===== src/rtl/stepper_cmd_sequencer_pkg.sv =====
// ---------------------------------------------------------------------------
// stepper_pkg
//   Shared types and constants for the stepper command sequencer: the issue
//   FSM state encoding, the command word field layout, the abort command and
//   a helper that sizes the shared wait/settle timer.
// ---------------------------------------------------------------------------
package stepper_pkg;

    // Issue FSM states
    typedef enum logic [2:0] {
        IDLE,
        ISSUE,
        WAIT_START,
        WAIT_DONE,
        SETTLE
    } seq_state_t;

    // Command word layout: [22:21] mode, [20:0] target position
    localparam int MODE_MSB = 22;
    localparam int MODE_LSB = 21;
    localparam int POS_W    = 21;

    // Mode value that zeroes/disables the Stepper
    localparam logic [1:0] MODE_ZERO = 2'b11;

    // Zero/disable command with target 0, forced out on abort
    localparam logic [31:0] ABORT_CMD = 32'h0060_0000;

    // Width of one counter able to reach both the start timeout and the
    // settle period; never narrower than one bit.
    function automatic int timer_width(input int start_timeout, input int settle_cycles);
        int longest;
        longest = (start_timeout > settle_cycles) ? start_timeout : settle_cycles;
        return (longest > 1) ? $clog2(longest) : 1;
    endfunction

endpackage


===== src/rtl/stepper_cmd_sequencer_if.sv =====
// ---------------------------------------------------------------------------
// stepper_cmd_sequencer_if
//   Bundles the two requester handshakes, the abort pulse, the Stepper side
//   (busy in, data/new_data out) and the status outputs of the sequencer.
//   Modports:
//     master : requesters / Stepper model side (drives valid, data, abort,
//              stepper_busy; observes readys, command and status)
//     slave  : the sequencer itself
//   DEPTH must match the sequencer's DEPTH so fifo_count widths line up.
// ---------------------------------------------------------------------------
interface stepper_cmd_sequencer_if #(
    parameter int DEPTH = 4
);
    localparam int COUNT_W = $clog2(DEPTH) + 1;

    logic               req0_valid;
    logic [31:0]        req0_data;
    logic               req0_ready;
    logic               req1_valid;
    logic [31:0]        req1_data;
    logic               req1_ready;
    logic               abort;
    logic               stepper_busy;
    logic [31:0]        cmd_data;
    logic               cmd_new_data;
    logic [COUNT_W-1:0] fifo_count;
    logic               idle;

    modport master (
        output req0_valid, req0_data, req1_valid, req1_data, abort, stepper_busy,
        input  req0_ready, req1_ready, cmd_data, cmd_new_data, fifo_count, idle
    );

    modport slave (
        input  req0_valid, req0_data, req1_valid, req1_data, abort, stepper_busy,
        output req0_ready, req1_ready, cmd_data, cmd_new_data, fifo_count, idle
    );

endinterface


===== src/rtl/stepper_cmd_sequencer_cmd_fifo.sv =====
// ---------------------------------------------------------------------------
// cmd_fifo
//   Synchronous DEPTH x WIDTH command queue with occupancy count.
//   Ports:
//     clk, reset      : clock and synchronous active-high reset
//     clear           : synchronous flush (pointers and count to zero)
//     push, push_data : write one entry (caller guarantees not full)
//     pop             : drop the head entry (caller guarantees not empty)
//     head            : current head entry, valid while !empty
//     count           : occupied entries, wide enough to hold DEPTH
//     full, empty     : occupancy flags
// ---------------------------------------------------------------------------
module cmd_fifo #(
    parameter int DEPTH = 4,
    parameter int WIDTH = 32
) (
    input  logic                     clk,
    input  logic                     reset,
    input  logic                     clear,
    input  logic                     push,
    input  logic [WIDTH-1:0]         push_data,
    input  logic                     pop,
    output logic [WIDTH-1:0]         head,
    output logic [$clog2(DEPTH):0]   count,
    output logic                     full,
    output logic                     empty
);
    localparam int AW = $clog2(DEPTH);
    localparam logic [AW:0] FULL_COUNT = (AW + 1)'(DEPTH);

    logic [WIDTH-1:0] mem [DEPTH];
    logic [AW-1:0]    wr_ptr;
    logic [AW-1:0]    rd_ptr;

    // Storage array is not reset; only entries below count are ever read.
    always_ff @(posedge clk) begin
        if (push) begin
            mem[wr_ptr] <= push_data;
        end
    end

    // Pointers wrap naturally because DEPTH is a power of two; a simultaneous
    // push and pop leaves the count unchanged.
    always_ff @(posedge clk) begin
        if (reset || clear) begin
            wr_ptr <= '0;
            rd_ptr <= '0;
            count  <= '0;
        end else begin
            if (push) begin
                wr_ptr <= wr_ptr + 1'b1;
            end
            if (pop) begin
                rd_ptr <= rd_ptr + 1'b1;
            end
            case ({push, pop})
                2'b10:   count <= count + 1'b1;
                2'b01:   count <= count - 1'b1;
                default: count <= count;
            endcase
        end
    end

    assign head  = mem[rd_ptr];
    assign full  = (count == FULL_COUNT);
    assign empty = (count == '0);

endmodule


===== src/rtl/stepper_cmd_sequencer.sv =====
// ---------------------------------------------------------------------------
// stepper_cmd_sequencer
//   Queues motion commands from two requesters (0 = CPU MMIO, 1 = aux/homing)
//   through a round-robin arbiter into a small FIFO, then issues them one at a
//   time to the Stepper, waiting for the move to start, finish and settle.
//   Ports:
//     CLK100MHZ : system clock, all logic on posedge
//     reset     : synchronous, active-high
//     bus       : slave modport carrying req0/req1 valid/data/ready, abort,
//                 stepper_busy, cmd_data, cmd_new_data, fifo_count, idle
// ---------------------------------------------------------------------------
module stepper_cmd_sequencer
    import stepper_pkg::*;
#(
    parameter int DEPTH         = 4,
    parameter int START_TIMEOUT = 16,
    parameter int SETTLE_CYCLES = 1000000
) (
    input  logic                     CLK100MHZ,
    input  logic                     reset,
    stepper_cmd_sequencer_if.slave   bus
);
    localparam int COUNT_W = $clog2(DEPTH) + 1;
    localparam int TIMER_W = timer_width(START_TIMEOUT, SETTLE_CYCLES);
    localparam logic [TIMER_W-1:0] START_LAST  = TIMER_W'(START_TIMEOUT - 1);
    localparam logic [TIMER_W-1:0] SETTLE_LAST = TIMER_W'(SETTLE_CYCLES - 1);

    seq_state_t          state;
    logic [TIMER_W-1:0]  timer;
    logic [31:0]         cmd_data;
    logic                cmd_new_data;
    logic                rr_ptr;
    logic                grant;
    logic                push;
    logic [31:0]         push_data;
    logic                pop;
    logic [31:0]         fifo_head;
    logic [COUNT_W-1:0]  fifo_count;
    logic                fifo_full;
    logic                fifo_empty;

    // Requester 1 wins when it is the only one asking, or when both ask and
    // the round-robin pointer favours it; otherwise requester 0 holds grant.
    assign grant = bus.req1_valid && (!bus.req0_valid || rr_ptr);

    // Readys are combinational so a requester learns acceptance in the same
    // cycle; abort and reset both suppress them so nothing sneaks in.
    assign bus.req0_ready = !reset && !fifo_full && !grant && !bus.abort;
    assign bus.req1_ready = !reset && !fifo_full &&  grant && !bus.abort;

    assign push      = (bus.req0_valid && bus.req0_ready) ||
                       (bus.req1_valid && bus.req1_ready);
    assign push_data = grant ? bus.req1_data : bus.req0_data;

    // The FSM only drains the queue from IDLE, and never on an abort cycle
    // since the queue is being flushed then.
    assign pop = (state == IDLE) && !fifo_empty && !bus.abort;

    // Round-robin pointer toggles after every accepted push.
    always_ff @(posedge CLK100MHZ) begin
        if (reset) begin
            rr_ptr <= 1'b0;
        end else if (push) begin
            rr_ptr <= ~rr_ptr;
        end
    end

    cmd_fifo #(
        .DEPTH (DEPTH),
        .WIDTH (32)
    ) u_cmd_fifo (
        .clk       (CLK100MHZ),
        .reset     (reset),
        .clear     (bus.abort),
        .push      (push),
        .push_data (push_data),
        .pop       (pop),
        .head      (fifo_head),
        .count     (fifo_count),
        .full      (fifo_full),
        .empty     (fifo_empty)
    );

    // Issue FSM. cmd_data is loaded one cycle before the new_data pulse so
    // the Stepper's negedge capture sees a stable word. One timer serves both
    // the start timeout and the settle period since they never overlap.
    // Abort outranks everything except reset and always re-enters ISSUE.
    always_ff @(posedge CLK100MHZ) begin
        if (reset) begin
            state        <= IDLE;
            timer        <= '0;
            cmd_data     <= '0;
            cmd_new_data <= 1'b0;
        end else if (bus.abort) begin
            state        <= ISSUE;
            timer        <= '0;
            cmd_data     <= ABORT_CMD;
            cmd_new_data <= 1'b0;
        end else begin
            cmd_new_data <= 1'b0;
            unique case (state)
                IDLE: begin
                    if (!fifo_empty) begin
                        cmd_data <= fifo_head;
                        state    <= ISSUE;
                    end
                end
                ISSUE: begin
                    cmd_new_data <= 1'b1;
                    timer        <= '0;
                    state        <= WAIT_START;
                end
                WAIT_START: begin
                    if (bus.stepper_busy) begin
                        state <= WAIT_DONE;
                    end else if (timer == START_LAST) begin
                        timer <= '0;
                        state <= SETTLE;
                    end else begin
                        timer <= timer + 1'b1;
                    end
                end
                WAIT_DONE: begin
                    if (!bus.stepper_busy) begin
                        timer <= '0;
                        state <= SETTLE;
                    end
                end
                SETTLE: begin
                    if (timer == SETTLE_LAST) begin
                        state <= IDLE;
                    end else begin
                        timer <= timer + 1'b1;
                    end
                end
                default: begin
                    state <= IDLE;
                end
            endcase
        end
    end

    assign bus.cmd_data     = cmd_data;
    assign bus.cmd_new_data = cmd_new_data;
    assign bus.fifo_count   = fifo_count;
    assign bus.idle         = fifo_empty && (state == IDLE);

endmodule


===== src/flat_wrapper.sv =====
// flat-port wrapper written by rule: the top's interface ports become plain ports
module stepper_cmd_sequencer_flat import stepper_pkg::*;
#(
    parameter int DEPTH         = 4,
    parameter int START_TIMEOUT = 16,
    parameter int SETTLE_CYCLES = 1000000
)
  (CLK100MHZ, reset, bus_req0_valid, bus_req0_data, bus_req1_valid, bus_req1_data, bus_abort, bus_stepper_busy, bus_req0_ready, bus_req1_ready, bus_cmd_data, bus_cmd_new_data, bus_fifo_count, bus_idle);
  stepper_cmd_sequencer_if #(.DEPTH(DEPTH)) bus_i ();
  input  logic CLK100MHZ;
  input  logic reset;
  input wire logic [$bits(bus_i.req0_valid)-1:0] bus_req0_valid;
  input wire logic [$bits(bus_i.req0_data)-1:0] bus_req0_data;
  input wire logic [$bits(bus_i.req1_valid)-1:0] bus_req1_valid;
  input wire logic [$bits(bus_i.req1_data)-1:0] bus_req1_data;
  input wire logic [$bits(bus_i.abort)-1:0] bus_abort;
  input wire logic [$bits(bus_i.stepper_busy)-1:0] bus_stepper_busy;
  output wire logic [$bits(bus_i.req0_ready)-1:0] bus_req0_ready;
  output wire logic [$bits(bus_i.req1_ready)-1:0] bus_req1_ready;
  output wire logic [$bits(bus_i.cmd_data)-1:0] bus_cmd_data;
  output wire logic [$bits(bus_i.cmd_new_data)-1:0] bus_cmd_new_data;
  output wire logic [$bits(bus_i.fifo_count)-1:0] bus_fifo_count;
  output wire logic [$bits(bus_i.idle)-1:0] bus_idle;
  assign bus_i.req0_valid = bus_req0_valid;
  assign bus_i.req0_data = bus_req0_data;
  assign bus_i.req1_valid = bus_req1_valid;
  assign bus_i.req1_data = bus_req1_data;
  assign bus_i.abort = bus_abort;
  assign bus_i.stepper_busy = bus_stepper_busy;
  assign bus_req0_ready = bus_i.req0_ready;
  assign bus_req1_ready = bus_i.req1_ready;
  assign bus_cmd_data = bus_i.cmd_data;
  assign bus_cmd_new_data = bus_i.cmd_new_data;
  assign bus_fifo_count = bus_i.fifo_count;
  assign bus_idle = bus_i.idle;
  stepper_cmd_sequencer #(.DEPTH(DEPTH), .START_TIMEOUT(START_TIMEOUT), .SETTLE_CYCLES(SETTLE_CYCLES)) u_core (.CLK100MHZ(CLK100MHZ), .reset(reset), .bus(bus_i));
endmodule

===== config.mk =====
export PLATFORM = ihp-sg13g2
export DESIGN_NAME = stepper_cmd_sequencer_flat
export DESIGN_NICKNAME = d
export VERILOG_FILES = /design/src/rtl/stepper_cmd_sequencer_pkg.sv /design/src/rtl/stepper_cmd_sequencer_if.sv /design/src/rtl/stepper_cmd_sequencer_cmd_fifo.sv /design/src/rtl/stepper_cmd_sequencer.sv /design/src/flat_wrapper.sv
export SDC_FILE = /design/constraint.sdc
export NUM_CORES = 1
export LEC_CHECK = 0
export BUFFER_PORTS_ARGS = -buffer_cell sg13g2_buf_2
export CAP_MARGIN = 10
export CORE_MARGIN = 30
export CORE_UTILIZATION = 58
export CTS_CLUSTER_SIZE = 8
export DETAILED_ROUTE_END_ITERATION = 10
export PLACE_DENSITY = 0.82
export SYNTH_ARGS = -nofsm -noshare
export SYNTH_HDL_FRONTEND = slang
export SYNTH_SLANG_ARGS = --single-unit

===== constraint.sdc =====
create_clock -name CLK100MHZ -period 1.6 [get_ports CLK100MHZ]
set_input_delay 0.16 -clock CLK100MHZ [delete_from_list [all_inputs] [get_ports CLK100MHZ]]
set_output_delay 0.16 -clock CLK100MHZ [all_outputs]
set_load 0.02 [all_outputs]

==> results.txt, run 1 <==
----------------------------------------------------
[Worst setup path]
  Required time at the worst-slack endpoint ... about 1900 ps
  Minimum setup slack among reg-to-reg paths ... around 170 ps
  Worst Setup End Kind ... flip-flop
  R2r startpoint ... u_core.timer[0]
  Number of cell instances on the worst register-to-register path ... 7
  WS Path Type ... reg2reg
  Reg2Reg Capture Point ... u_core.timer[14]
  Kind of launch point of the worst setup path ... flip-flop
  Worst Path Arrival ... ~1700 ps
  Maximum fanout count along the critical path ... 7

[Cells and area]
  Fraction of final layout cells sized beyond drive strength 1 ... a little over an eighth
  Nets ... approximately 1400
  Area added between synthesis and finish ... 22.8%
  Final antenna diode count ... 0
  Final-layout fill cell count ... 1293

[Synthesis]
  Share of synthesized area occupied by flip-flops and latches ... between 50% and 60%
  Area share of the largest cell type after synthesis ... a little under three fifths
  Flop and latch count out of synthesis ... roughly 190
  Library cell with the largest summed area after synthesis ... dfrbpq_1
  Mapped Avg Cell Area ... ~19 um2
  Fraction of the mapped netlist area in compound gates ... a little under an eighth
  Warnings, synthesis ... 1
  Post-synth top flop ... dfrbpq_1
  Cells taking the most area after synthesis ... dfrbpq_1 56%, nand2_1 8.4%, o21ai_1 7.4%, mux4_1 7.1%, a21oi_1 4.1%
  Fraction of synthesized area in multiplexers ... under 10%
  Gate count after technology mapping ... between 900 and 1000
  Commonest cells in the netlist ... 199 x nand2_1, 194 x dfrbpq_1, 139 x o21ai_1
  Cell area after technology mapping ... about 17000 um2
  Most frequent cell after synthesis ... nand2_1
  Post-synthesis share of cell area spent on and, or, nand and nor gates ... 17.3%
  Dominant combinational cell family by area after synthesis ... simple AND/OR/NAND/NOR gates
  Fraction of synthesized cell area in xor and xnor cells ... 0.594%
  Distinct cell type count after synthesis ... 31

[Status]
  Outcome ... finished with violations
  Violated checks ... fanout limit

[CTS]
  Worst skew pair latency ... 370 ps
  Clk slew on worst S/H paths ... about 30 ps
  Maximum level of the CTS H-tree ... 5
  TritonCTS sink count ... between 150 and 200
  Clk Tree Root Cell ... buf_8
  Number of buffers inserted during clock tree synthesis ... 49
  CTS Buffer Depth ... 3
  CTS tree ... built

[Global routing]
  Pin count of the biggest net entering global routing ... 17
  GR Overflow Total ... 0
  Total global routing track utilization ... ~8.1%
  Via count of the first global-routing pass ... between 7000 and 8000
  First-pass GRT wire length ... 51400 um
  Number of antenna violations at the first check in global routing ... 0

[Timing]
  Count of endpoints failing setup in the final report ... 0
  Least-Margin Pin Slew ... 312 ps
  RSZ-0062 raised after global routing ... false
  Final hold vios ... 0
  Clock tree skew after final layout ... between 4 and 5 ps
  Min Hold Slack ... 28.2 ps
  Fmax ... between 0.6 and 0.7 GHz
  Number of max-fanout violations in the final report ... 1
  Tcrit/Tclk final ... about nine tenths
  Post-layout minimum cycle time ... approximately 1400 ps
  Final Max Slew Viols ... 0
  Sum of negative setup slack ... 0 ps
  Setup ws final ... about 170 ps
  Headroom to the max-slew limit ... 87.5%

[Detailed routing]
  Detail Route Antenna Nets ... 0
  Per-cell routed wire length ... roughly 25 um
  DR DRC count ... 0
  1st-pass router iterations ... 4
  Via count ... about 7400
  Iteration-0 DRC count of the detailed router ... ~320
  Average vias per placed instance ... roughly 5.7
  Wire length after detailed routing ... about 33000 um

[Floorplanning]
  Die ar. ... about 54000 um2
  Standard-cell rows ... 45
  Initial standard-cell utilization of the core ... ~59%
  Placeable Area ... just under 30000 um2
  Ports ... around 110
  Die width ... roughly 230 um
  N_taps ... 0
  Height of the die ... roughly 230 um

[Pwr]
  Internal cell power ... between 0.01 and 0.015 W
  Comb pwr share ... ~6.9%
  Leakage power total ... roughly 640 nW
  Net switching share of the total power ... roughly 17%
  Final Power ... 0.0125 W
  VDD IR max ... 11400 uV
  Net load switching power ... about 0.0021 W
  Sequential share of power ... between 50% and 60%
  Power density relative to cell area ... between 500 and 600 nW/um2
  Clock network fraction of design power ... 35.6%

[Hold path]
  Hold Path Depth ... 3
  Worst hold path class ... in2reg
  Worst min-delay path startpoint ... bus_abort
  Hold Crit Endpoint ... u_core.bus.cmd_data[21]

[Place]
  Global placement routability congestion ... about 0.54
  HPWL after DPL ... around 25000 um
  Placement Setup Slack ... approximately 59 ps
  Port Buffer Count ... approximately 110

[Flow run]
  Number of max-cap violations ... 0

----------------------------------------------------
-- cells in the final DEF (no fill, tap or decap) --
cell,synthesis,layout
tiehi,1,194
inv_1,12,14
dfrbpq_1,194,194
mux4_1,32,32
nand3b_1,5,5
and3_1,3,3
a221oi_1,1,1
dlygate4sd3_1,0,3
buf_4,10,7
and4_1,6,6
or2_1,4,4
mux2_1,18,18
or4_1,1,1
nand3_1,15,15
xnor2_1,4,4
nor4_1,9,8
and2_1,53,53
nor3_1,10,10
a21oi_1,78,78
or3_1,2,2
nand2_1,199,199
nand4_1,8,8
nand2b_1,6,6
nor2b_1,3,3
nor2_1,35,35
buf_16,0,16
a21o_1,2,2
o21ai_1,139,139
xor2_1,3,3
buf_2,20,119
nor4_2,1,2
buf_1,31,90
buf_8,15,33
-- power by group through the flow --
stage | Combinational [W] | Clock, W | Sequential (W)
6_report | 0.000854 | 0.00443 | 0.00718
2_1_floorplan | 0.000579 | 0 | 0.00718
3_5_place_dp | 0.000822 | 0 | 0.00723
3_3_place_gp | 0.000792 | 0 | 0.00722
5_1_grt | 0.000952 | 0.00466 | 0.00720
4_1_cts | 0.000842 | 0.00447 | 0.00718
-- worst max-delay path, stage by stage (launching register included) --
cell      delay [ps]
dfrbpq_1         220
nand4_1          120
buf_2            110
nor4_2           190
and3_1           250
buf_1            190
nor4_1            90
mux2_1           140
-- logic make-up (layout without fill, tap and decap cells) --
kind of cell,Yosys count,count (layout)
AO/OA/AOI/OAI,220,220
XOR/XNOR,7,7
buffers and inverters,88,282
flip-flops,194,194
multiplexers,50,50
other,1,194
AND/OR/NAND/NOR,360,360
-- per-stage QoR --
step	cell area (um2)	utilization [%]	instances
3_3_place_gp	19400	66.4	1246
3_5_place_dp	19400	66.4	1247
4_1_cts	20900	71.8	1301
2_1_floorplan	18500	-	1113
5_1_grt	21000	72.1	1307
6_report	21000	72.1	1307
-- routing by layer --
metal   GRT usage [%]  share of wire (%)  up-vias  wire (um)
Metal3           11.9                 40      153      13400
Metal5              0              0.075        -         25
Metal4          0.354                3.0        2       1000
Metal2           21.2                 57     3327      18800
Metal1              -                  -     3932          -
-- flip-flops by register name, summed over array words and instances (netlist names), named ones only --
name                      cells
u_core.timer                 20
u_core.u_cmd_fifo.mem       128
u_core.u_cmd_fifo.rd_ptr      2
u_core.state                  3
u_core.rr_ptr                 1
u_core.u_cmd_fifo.wr_ptr      2
u_core.u_cmd_fifo.count       3
u_core.bus.cmd_new_data       1
u_core.bus.cmd_data          32
-- cell type report --
cell class	count	area (um2)	area share, %
clock buffers	49	1500	7.16
clock inverters	2	10.9	0.0518
inverters	12	65.3	0.311
multi-input cells	637	6630	31.6
flip-flops and latches	194	9500	45.3
tie cells	194	1410	6.70
repair buffers	219	1880	8.97
-- what timing repair did --
item                                   4_1_cts  5_1_grt
setup buffers                                0        6
setup endpoints to repair                    0       80
endpoints found under the hold margin        3        0
hold buffers                                 3        0
resized for setup                            0        1
-- how the worst max path moves through the flow --
stage / from / to / slack [ps] / depth (start not counted)
finish: u_core.timer[0] / u_core.timer[14] / 170 / 7
global route: u_core.rr_ptr / bus_req1_ready / 50 / 6
CTS: u_core.u_cmd_fifo.count[1] / u_core.u_cmd_fifo.mem[0][4] / 30 / 8
detailed placement: u_core.u_cmd_fifo.count[1] / u_core.u_cmd_fifo.mem[0][4] / 60 / 8
global placement: u_core.timer[1] / u_core.timer[17] / 140 / 6
floorplan: u_core.u_cmd_fifo.count[0] / u_core.u_cmd_fifo.mem[2][31] / 320 / 8
(Power assumes the default switching activity.)
==> run 2, diff against run 1 <==
--- a/config.mk
+++ b/config.mk
@@ -5,8 +5,10 @@
 export SDC_FILE = /design/constraint.sdc
 export NUM_CORES = 1
 export LEC_CHECK = 0
+export ABC_CLOCK_PERIOD_IN_PS = 1600
 export BUFFER_PORTS_ARGS = -buffer_cell sg13g2_buf_2
 export CAP_MARGIN = 10
+export CORE_ASPECT_RATIO = 0.9
 export CORE_MARGIN = 30
 export CORE_UTILIZATION = 58
 export CTS_CLUSTER_SIZE = 8
==> run 2 against run 1 <==
The run still ends with fanout limit unresolved. Power fell by 0.15%. Critical endpoint is now u_core.u_cmd_fifo.mem[3][31]. Largest cell class unchanged. Critical path depth rose by 3. Sequential power barely moved. Combinational power fell by 0.8%. Highest routed layer is now Metal4. Hold slack improved by 76 ps. Largest power group unchanged.
==> results.txt, run 2 (synthesized netlist as in run 1, its figures left out) <==
----------------------------------------------------
[Global routing]
  Total global routing track utilization ... 8.16% (was 8.09%)
  Via count of the first global-routing pass ... 7595 (was 7569)
  Pin count of the biggest net entering global routing ... 17 (unchanged)
  GR Overflow Total ... 0 (unchanged)
  Number of antenna violations at the first check in global routing ... 0 (unchanged)
  First-pass GRT wire length ... 51100 um (was 51400 um)

[Cells and area]
  Layout Cells excl Fill ... 1300 (was 1307)
  Registers with the most flip-flops ... u_core.u_cmd_fifo.mem (128), u_core.bus.cmd_data (32), u_core.timer (20) (unchanged)
  Largest reg by FF count ... u_core.u_cmd_fifo.mem (unchanged)
  Flip-flop count of the largest register, all copies and words added ... 128 (unchanged)
  Final-layout fill cell count ... 1320 (was 1293)
  Final antenna diode count ... 0 (unchanged)
  Leading cell type in the layout, fill and taps excluded ... nand2_1 (unchanged)
  Fraction of final layout cells sized beyond drive strength 1 ... 13.4% (was 13.5%)
  Area added between synthesis and finish ... 22.4% (was 22.8%)
  Area of all placed cells without fillers ... 20900 um2 (was 21000 um2)
  Commonest cells after routing, fill and taps aside ... 199 x nand2_1, 194 x dfrbpq_1, 194 x tiehi, 139 x o21ai_1, 119 x buf_2 (unchanged)
  Nets ... 1370 (was 1377)

[Detailed routing]
  Via count ... 7311 (was 7414)
  Per-cell routed wire length ... 25.3 um (was 25.4 um)
  Average vias per placed instance ... 5.62 (was 5.67)
  Iteration-0 DRC count of the detailed router ... 409 (was 318)
  Wire length the detailed router placed on Metal2 ... 18100 um (was 18800 um)
  Routed length on Metal4 ... 667 um (was 1000 um)
  Detail Route Antenna Nets ... 0 (unchanged)
  Length of routed Metal3 wiring ... 14000 um (was 13400 um)
  DR DRC count ... 0 (unchanged)
  1st-pass router iterations ... 4 (unchanged)
  Wire length after detailed routing ... 32800 um (was 33200 um)

[Timing]
  Final hold vios ... 0 (unchanged)
  Post-layout minimum cycle time ... 1530 ps (was 1430 ps)
  Clock tree skew after final layout ... 9.70 ps (was 4.98 ps)
  Sum of negative setup slack ... 0 ps (unchanged)
  Final Max Slew Viols ... 0 (unchanged)
  Fmax ... 0.653 GHz (was 0.697 GHz)
  Number of max-fanout violations in the final report ... 1 (unchanged)
  Headroom to the max-slew limit ... 87.6% (was 87.5%)
  Least-Margin Pin Slew ... 312 ps (about the same)
  Tcrit/Tclk final ... 95.8% (was 89.7%)
  Count of endpoints failing setup in the final report ... 0 (unchanged)

[Place]
  Placed cells ... 1246 (was 1247)
  Global placement routability congestion ... 0.539 (was 0.543)
  Port Buffer Count ... 108 (unchanged)
  Standard cell area after detailed placement ... 19400 um2 (about the same)
  HPWL after DPL ... 25300 um (was 24900 um)

[CTS]
  Maximum level of the CTS H-tree ... 5 (unchanged)
  CTS tree ... built (unchanged)
  Total of cells resized after clock tree synthesis ... 0 (unchanged)
  Number of buffers inserted during clock tree synthesis ... 49 (unchanged)
  TritonCTS sink count ... 194 (unchanged)
  Worst skew pair latency ... 370 ps (about the same)
  Clk slew on worst S/H paths ... 30 ps (about the same)
  CTS Buffer Depth ... 3 (unchanged)
  Clk Tree Root Cell ... buf_8 (unchanged)

[Floorplanning]
  Standard-cell rows ... 43 (was 45)
  Height of the die ... 223 um (was 232 um)
  Die width ... 241 um (was 232 um)
  N_taps ... 0 (unchanged)
  Placeable Area ... 29300 um2 (was 29100 um2)
  Initial standard-cell utilization of the core ... 58.3% (was 58.7%)
  Die ar. ... 53700 um2 (about the same)
  Ports ... 109 (unchanged)

[Status]
  Violated checks ... fanout limit (unchanged)
  Outcome ... finished with violations (unchanged)

[Pwr]
  VDD IR max ... 10600 uV (was 11400 uV)
  Leakage power total ... 656 nW (was 642 nW)
  Power density relative to cell area ... 594 nW/um2 (was 593 nW/um2)

[Worst setup path]
  WS Path Type ... in2reg (was reg2reg)
  Kind of launch point of the worst setup path ... primary input (was flip-flop)
  Required time at the worst-slack endpoint ... 1830 ps (was 1850 ps)
  Worst Setup End Kind ... flip-flop (unchanged)
  Maximum fanout count along the critical path ... 8 (was 7)
  Worst Path Arrival ... 1760 ps (was 1690 ps)

[Flow run]
  Number of max-cap violations ... 0 (unchanged)

[Hold path]
  Worst hold path class ... in2reg (unchanged)

----------------------------------------------------
## run 2: critical path: stages
cell,delay (ps)
dlygate4sd3_1,360
buf_2,110
or2_1,160
a221oi_1,140
buf_2,160
buf_1,110
nand3_1,120
buf_2,160
buf_1,160
o21ai_1,130
## run 2: through the flow
step           setup WS (ps)  hold slack (ps)  power (W)  utilization [%]
4_1_cts                 54.5             73.7     0.0125             71.3
5_1_grt               -0.390             98.8     0.0128             71.4
3_3_place_gp             134              271    0.00801             66.1
3_5_place_dp            38.2              275    0.00805             66.1
6_report                67.7              104     0.0124             71.4
2_1_floorplan            323              216    0.00776                -
## run 2: timing repair
item,in CTS,in global routing
setup buffers,0,1
hold buffers,2,0
endpoints found under the hold margin,4,0
endpoints found under the setup margin,0,41
## run 2: where the power goes
part	total, W	switching (W)	internal (W)
combinational	0.000847	0.000478	0.000369
clock	0.00443	0.00146	0.00297
sequential	0.00717	0.000128	0.00704
## run 2: layer usage
layer / track usage (%) / up-vias / share of wire, %
Metal2: 20.7 / 3278 / 55
Metal1: - / 3925 / -
Metal4: 0.124 / 0 / 2.0
Metal3: 12.7 / 108 / 43
Metal5: 0 / - / 0
## run 2: layout make-up
| cell class | count | area, um2 | area share [%] |
|---|---|---|---|
| Tie cell | 194 | 1410 | 6.73 |
| Clock inverter | 2 | 10.9 | 0.0520 |
| Clock buffer | 49 | 1500 | 7.18 |
| Inverter | 12 | 65.3 | 0.312 |
| Sequential cell | 194 | 9500 | 45.4 |
| Multi-Input combinational cell | 637 | 6620 | 31.6 |
| Timing Repair Buffer | 212 | 1830 | 8.73 |
## run 2: worst paths after layout
| path | from | end | slack (ps) | cells after the start |
|---|---|---|---|---|
| max | reset | u_core.u_cmd_fifo.mem[3][31] | 70 | 10 |
| max reg2reg | u_core.timer[1] | u_core.timer[14] | 80 | 6 |
| min | bus_stepper_busy | u_core.state[2] | 100 | 4 |
| min reg2reg | u_core.u_cmd_fifo.mem[1][24] | u_core.u_cmd_fifo.mem[1][24] | 280 | 2 |
==> run 3, diff against run 2 <==
--- a/config.mk
+++ b/config.mk
@@ -10,10 +10,11 @@
 export CAP_MARGIN = 10
 export CORE_ASPECT_RATIO = 0.9
 export CORE_MARGIN = 30
-export CORE_UTILIZATION = 58
+export CORE_UTILIZATION = 50
 export CTS_CLUSTER_SIZE = 8
 export DETAILED_ROUTE_END_ITERATION = 10
-export PLACE_DENSITY = 0.82
+export GPL_TIMING_DRIVEN = 0
+export PLACE_DENSITY = 0.72
 export SYNTH_ARGS = -nofsm -noshare
 export SYNTH_HDL_FRONTEND = slang
 export SYNTH_SLANG_ARGS = --single-unit
==> run 3 against run 2 <==
The flow still finishes with violations (fanout limit). Design area rose by 4.2%. Clock power grew 0.9%. Cell count is 3.2% higher. Worst setup slack got worse by 3.3 ps. Power is 0.54% higher. Sequential share of layout area down 1.8 points. Wire length rose by 13%. Count of clock-buffer cells in the layout did not move. Maximum frequency shrank 0.21%. Sequential cell count unchanged. Via count rose by 4.4%. Register-to-register slack got worse by 20 ps. Critical endpoint is now u_core.u_cmd_fifo.mem[2][28]. Largest power group unchanged.
==> results.txt, run 3 (synthesized netlist as in run 1, its figures left out) <==
----------------------------------------------------
[Detailed routing]
  DR DRC count ... 0 (unchanged)
  Via count ... 7636 (was 7311)
  Detail Route Antenna Nets ... 0 (unchanged)
  Average vias per placed instance ... 5.69 (was 5.62)
  1st-pass router iterations ... 5 (was 4)
  Per-cell routed wire length ... 27.6 um (was 25.3 um)
  Wire length after detailed routing ... 37100 um (was 32800 um)
  Iteration-0 DRC count of the detailed router ... 306 (was 409)

[Timing]
  Fmax ... 0.651 GHz (was 0.653 GHz)
  RSZ-0062 raised after global routing ... true
  Final hold vios ... 0 (unchanged)
  Tcrit/Tclk final ... 96.0% (was 95.8%)
  Setup ws final ... 64.4 ps (was 67.7 ps)
  Least-Margin Pin Slew ... 430 ps (was 312 ps)
  Post-layout minimum cycle time ... 1540 ps (was 1530 ps)
  Min Hold Slack ... 33.2 ps (was 104 ps)
  Final Max Slew Viols ... 0 (unchanged)
  Count of endpoints failing setup in the final report ... 0 (unchanged)
  Clock tree skew after final layout ... 27.9 ps (was 9.70 ps)
  Number of max-fanout violations in the final report ... 1 (unchanged)
  Headroom to the max-slew limit ... 82.9% (was 87.6%)

[CTS]
  CTS Buffer Depth ... 3 (unchanged)
  Maximum level of the CTS H-tree ... 5 (unchanged)
  Worst skew pair latency ... 390 ps (was 370 ps)
  CTS tree ... built (unchanged)
  Number of buffers inserted during clock tree synthesis ... 49 (unchanged)
  Clk slew on worst S/H paths ... 30 ps (about the same)
  Clk Tree Root Cell ... buf_8 (unchanged)
  TritonCTS sink count ... 194 (unchanged)

[Worst setup path]
  Worst stage delay on the critical path ... 190 ps (was 360 ps)
  Maximum fanout count along the critical path ... 8 (unchanged)
  Reg2Reg Capture Point ... u_core.u_cmd_fifo.mem[2][28] (was u_core.timer[14])
  Worst Setup End Kind ... flip-flop (unchanged)
  Kind of launch point of the worst setup path ... flip-flop (was primary input)
  Worst Path Arrival ... 1770 ps (was 1760 ps)
  Crit-path cells ... buf_8, nor2_1, a221oi_1, buf_2, buf_8, buf_8, nand3_1, buf_4, buf_8, buf_8, buf_4, nand2_1, o21ai_1 (was dlygate4sd3_1, buf_2, or2_1, a221oi_1, buf_2, buf_1, nand3_1, buf_2, buf_1, o21ai_1)
  Critical-path cell with the highest stage delay ... dfrbpq_2 (was dlygate4sd3_1)
  CP Capture Point ... u_core.u_cmd_fifo.mem[2][28] (was u_core.u_cmd_fifo.mem[3][31])
  Cell type with the highest occurrence count on the critical path ... buf_8 (was buf_2)
  WS Path Type ... reg2reg (was in2reg)
  Minimum setup slack among reg-to-reg paths ... 60 ps (was 80 ps)
  R2r startpoint ... u_core.u_cmd_fifo.count[0] (was u_core.timer[1])
  Required time at the worst-slack endpoint ... 1840 ps (was 1830 ps)
  Critical Path Start ... u_core.u_cmd_fifo.count[0] (was reset)
  Number of cell instances on the worst register-to-register path ... 13 (was 6)

[Floorplanning]
  Initial standard-cell utilization of the core ... 50.6% (was 58.3%)
  Ports ... 109 (unchanged)
  N_taps ... 0 (unchanged)
  Die width ... 255 um (was 241 um)
  Die ar. ... 60000 um2 (was 53700 um2)
  Standard-cell rows ... 46 (was 43)
  Placeable Area ... 33800 um2 (was 29300 um2)
  Height of the die ... 235 um (was 223 um)

[Hold path]
  Worst hold path class ... in2reg (unchanged)
  Worst min-delay path startpoint ... bus_abort (was bus_stepper_busy)

[Global routing]
  GR Overflow Total ... 0 (unchanged)
  Global-route Metal2 utilization ... 20.2% (was 20.7%)
  Pin count of the biggest net entering global routing ... 17 (unchanged)
  Global-route layer with the greatest usage ... Metal2 (unchanged)
  Via count of the first global-routing pass ... 7939 (was 7595)
  First-pass GRT wire length ... 56200 um (was 51100 um)
  GR Metal3 Demand/Resource ... 13.2% (was 12.7%)
  Total global routing track utilization ... 8.18% (was 8.16%)
  Number of antenna violations at the first check in global routing ... 0 (unchanged)
  Metal4 capacity usage during global routing ... 0.102% (was 0.124%)

[Cells and area]
  Area added between synthesis and finish ... 27.6% (was 22.4%)
  Nets ... 1412 (was 1370)
  Area of all placed cells without fillers ... 21800 um2 (was 20900 um2)
  Flip-flop count of the largest register, all copies and words added ... 128 (unchanged)
  Fraction of final layout cells sized beyond drive strength 1 ... 18.9% (was 13.4%)
  Utilization of the core after routing ... 64.5% (was 71.4%)
  Commonest cells after routing, fill and taps aside ... 199 x nand2_1, 194 x tiehi, 192 x dfrbpq_1, 151 x buf_2, 139 x o21ai_1 (was 199 x nand2_1, 194 x dfrbpq_1, 194 x tiehi, 139 x o21ai_1, 119 x buf_2)
  Registers with the most flip-flops ... u_core.u_cmd_fifo.mem (128), u_core.bus.cmd_data (32), u_core.timer (20) (unchanged)
  Largest reg by FF count ... u_core.u_cmd_fifo.mem (unchanged)
  Leading cell type in the layout, fill and taps excluded ... nand2_1 (unchanged)
  Final-layout fill cell count ... 1666 (was 1320)
  Final antenna diode count ... 0 (unchanged)

[Place]
  Placement Setup Slack ... -510 ps (was 38.2 ps)
  HPWL after DPL ... 28800 um (was 25300 um)
  Port Buffer Count ... 106 (was 108)
  Global placement routability congestion ... 0.533 (was 0.539)
  Standard cell area after detailed placement ... 19900 um2 (was 19400 um2)

[Pwr]
  Comb pwr share ... 7.1% (was 6.8%)
  Power density relative to cell area ... 574 nW/um2 (was 594 nW/um2)
  Sequential share of power ... 57.2% (was 57.6%)
  Clock network fraction of design power ... 35.7% (was 35.6%)
  Internal cell power ... 0.0104 W (about the same)
  Net load switching power ... 0.00210 W (was 0.00206 W)
  Net switching share of the total power ... 16.8% (was 16.6%)
  VDD IR max ... 17300 uV (was 10600 uV)
  Leakage power total ... 890 nW (was 656 nW)
  Final Power ... 0.0125 W (was 0.0124 W)

[Status]
  Outcome ... finished with violations (unchanged)
  Violated checks ... fanout limit (unchanged)

[Flow run]
  Number of max-cap violations ... 0 (unchanged)

----------------------------------------------------
[run 3: layout make-up]
cell class	count	area (um2)	area share, %
clock inverters	2	10.9	0.0499
repair buffers	180	1730	7.92
clock buffers	49	1500	6.90
plain buffers	74	911	4.18
tie cells	194	1410	6.46
flip-flops and latches	194	9510	43.6
multi-input cells	637	6680	30.6
inverters	12	65.3	0.300
[run 3: stage by stage]
stage,TNS (ps),instances
floorplan,0,1113
global placement,0,1219
detailed placement,-35850,1279
CTS,0,1338
global route,-146,1342
finish,0,1342
[run 3: worst max-delay path, delay by kind of cell, from the launching register on]
kind	cells	cell delay, ps
simple gates	3	220
flops	1	190
buf+inv	8	740
compound gates	2	240
[run 3: worst min-delay path by stage]
| stage | to | cells after the start |
|---|---|---|
| 2_1_floorplan | u_core.bus.cmd_data[21] | 1 |
| 3_3_place_gp | u_core.u_cmd_fifo.mem[2][2] | 2 |
| 3_5_place_dp | u_core.u_cmd_fifo.mem[1][2] | 2 |
| 4_1_cts | u_core.state[1] | 4 |
| 5_1_grt | u_core.u_cmd_fifo.mem[1][13] | 3 |
| 6_report | u_core.state[1] | 4 |
[run 3: metal layers]
metal	up-vias	part of all wire, %	wire length, um
Metal1	4006	-	-
Metal2	3491	53	19700
Metal3	139	45	16600
Metal4	0	2.1	791
Metal5	-	0	0
[run 3: timing repair]
item                       in CTS  in global routing
cloned                          0                  0
setup buffers                   5                  6
hold endpoints to repair        4                  0
gates resized for setup        50                 23
setup endpoints to repair     148                120
pin swaps                       2                  6
hold buffers                    3                  0
[run 3: power groups by stage]
stage	Sequential, W	Clock (W)	Combinational [W]
detailed placement	0.00721	0	0.000856
floorplan	0.00718	0	0.000579
global placement	0.00720	0	0.000806
CTS	0.00715	0.00449	0.000875
finish	0.00716	0.00447	0.000889
global route	0.00718	0.00471	0.000990
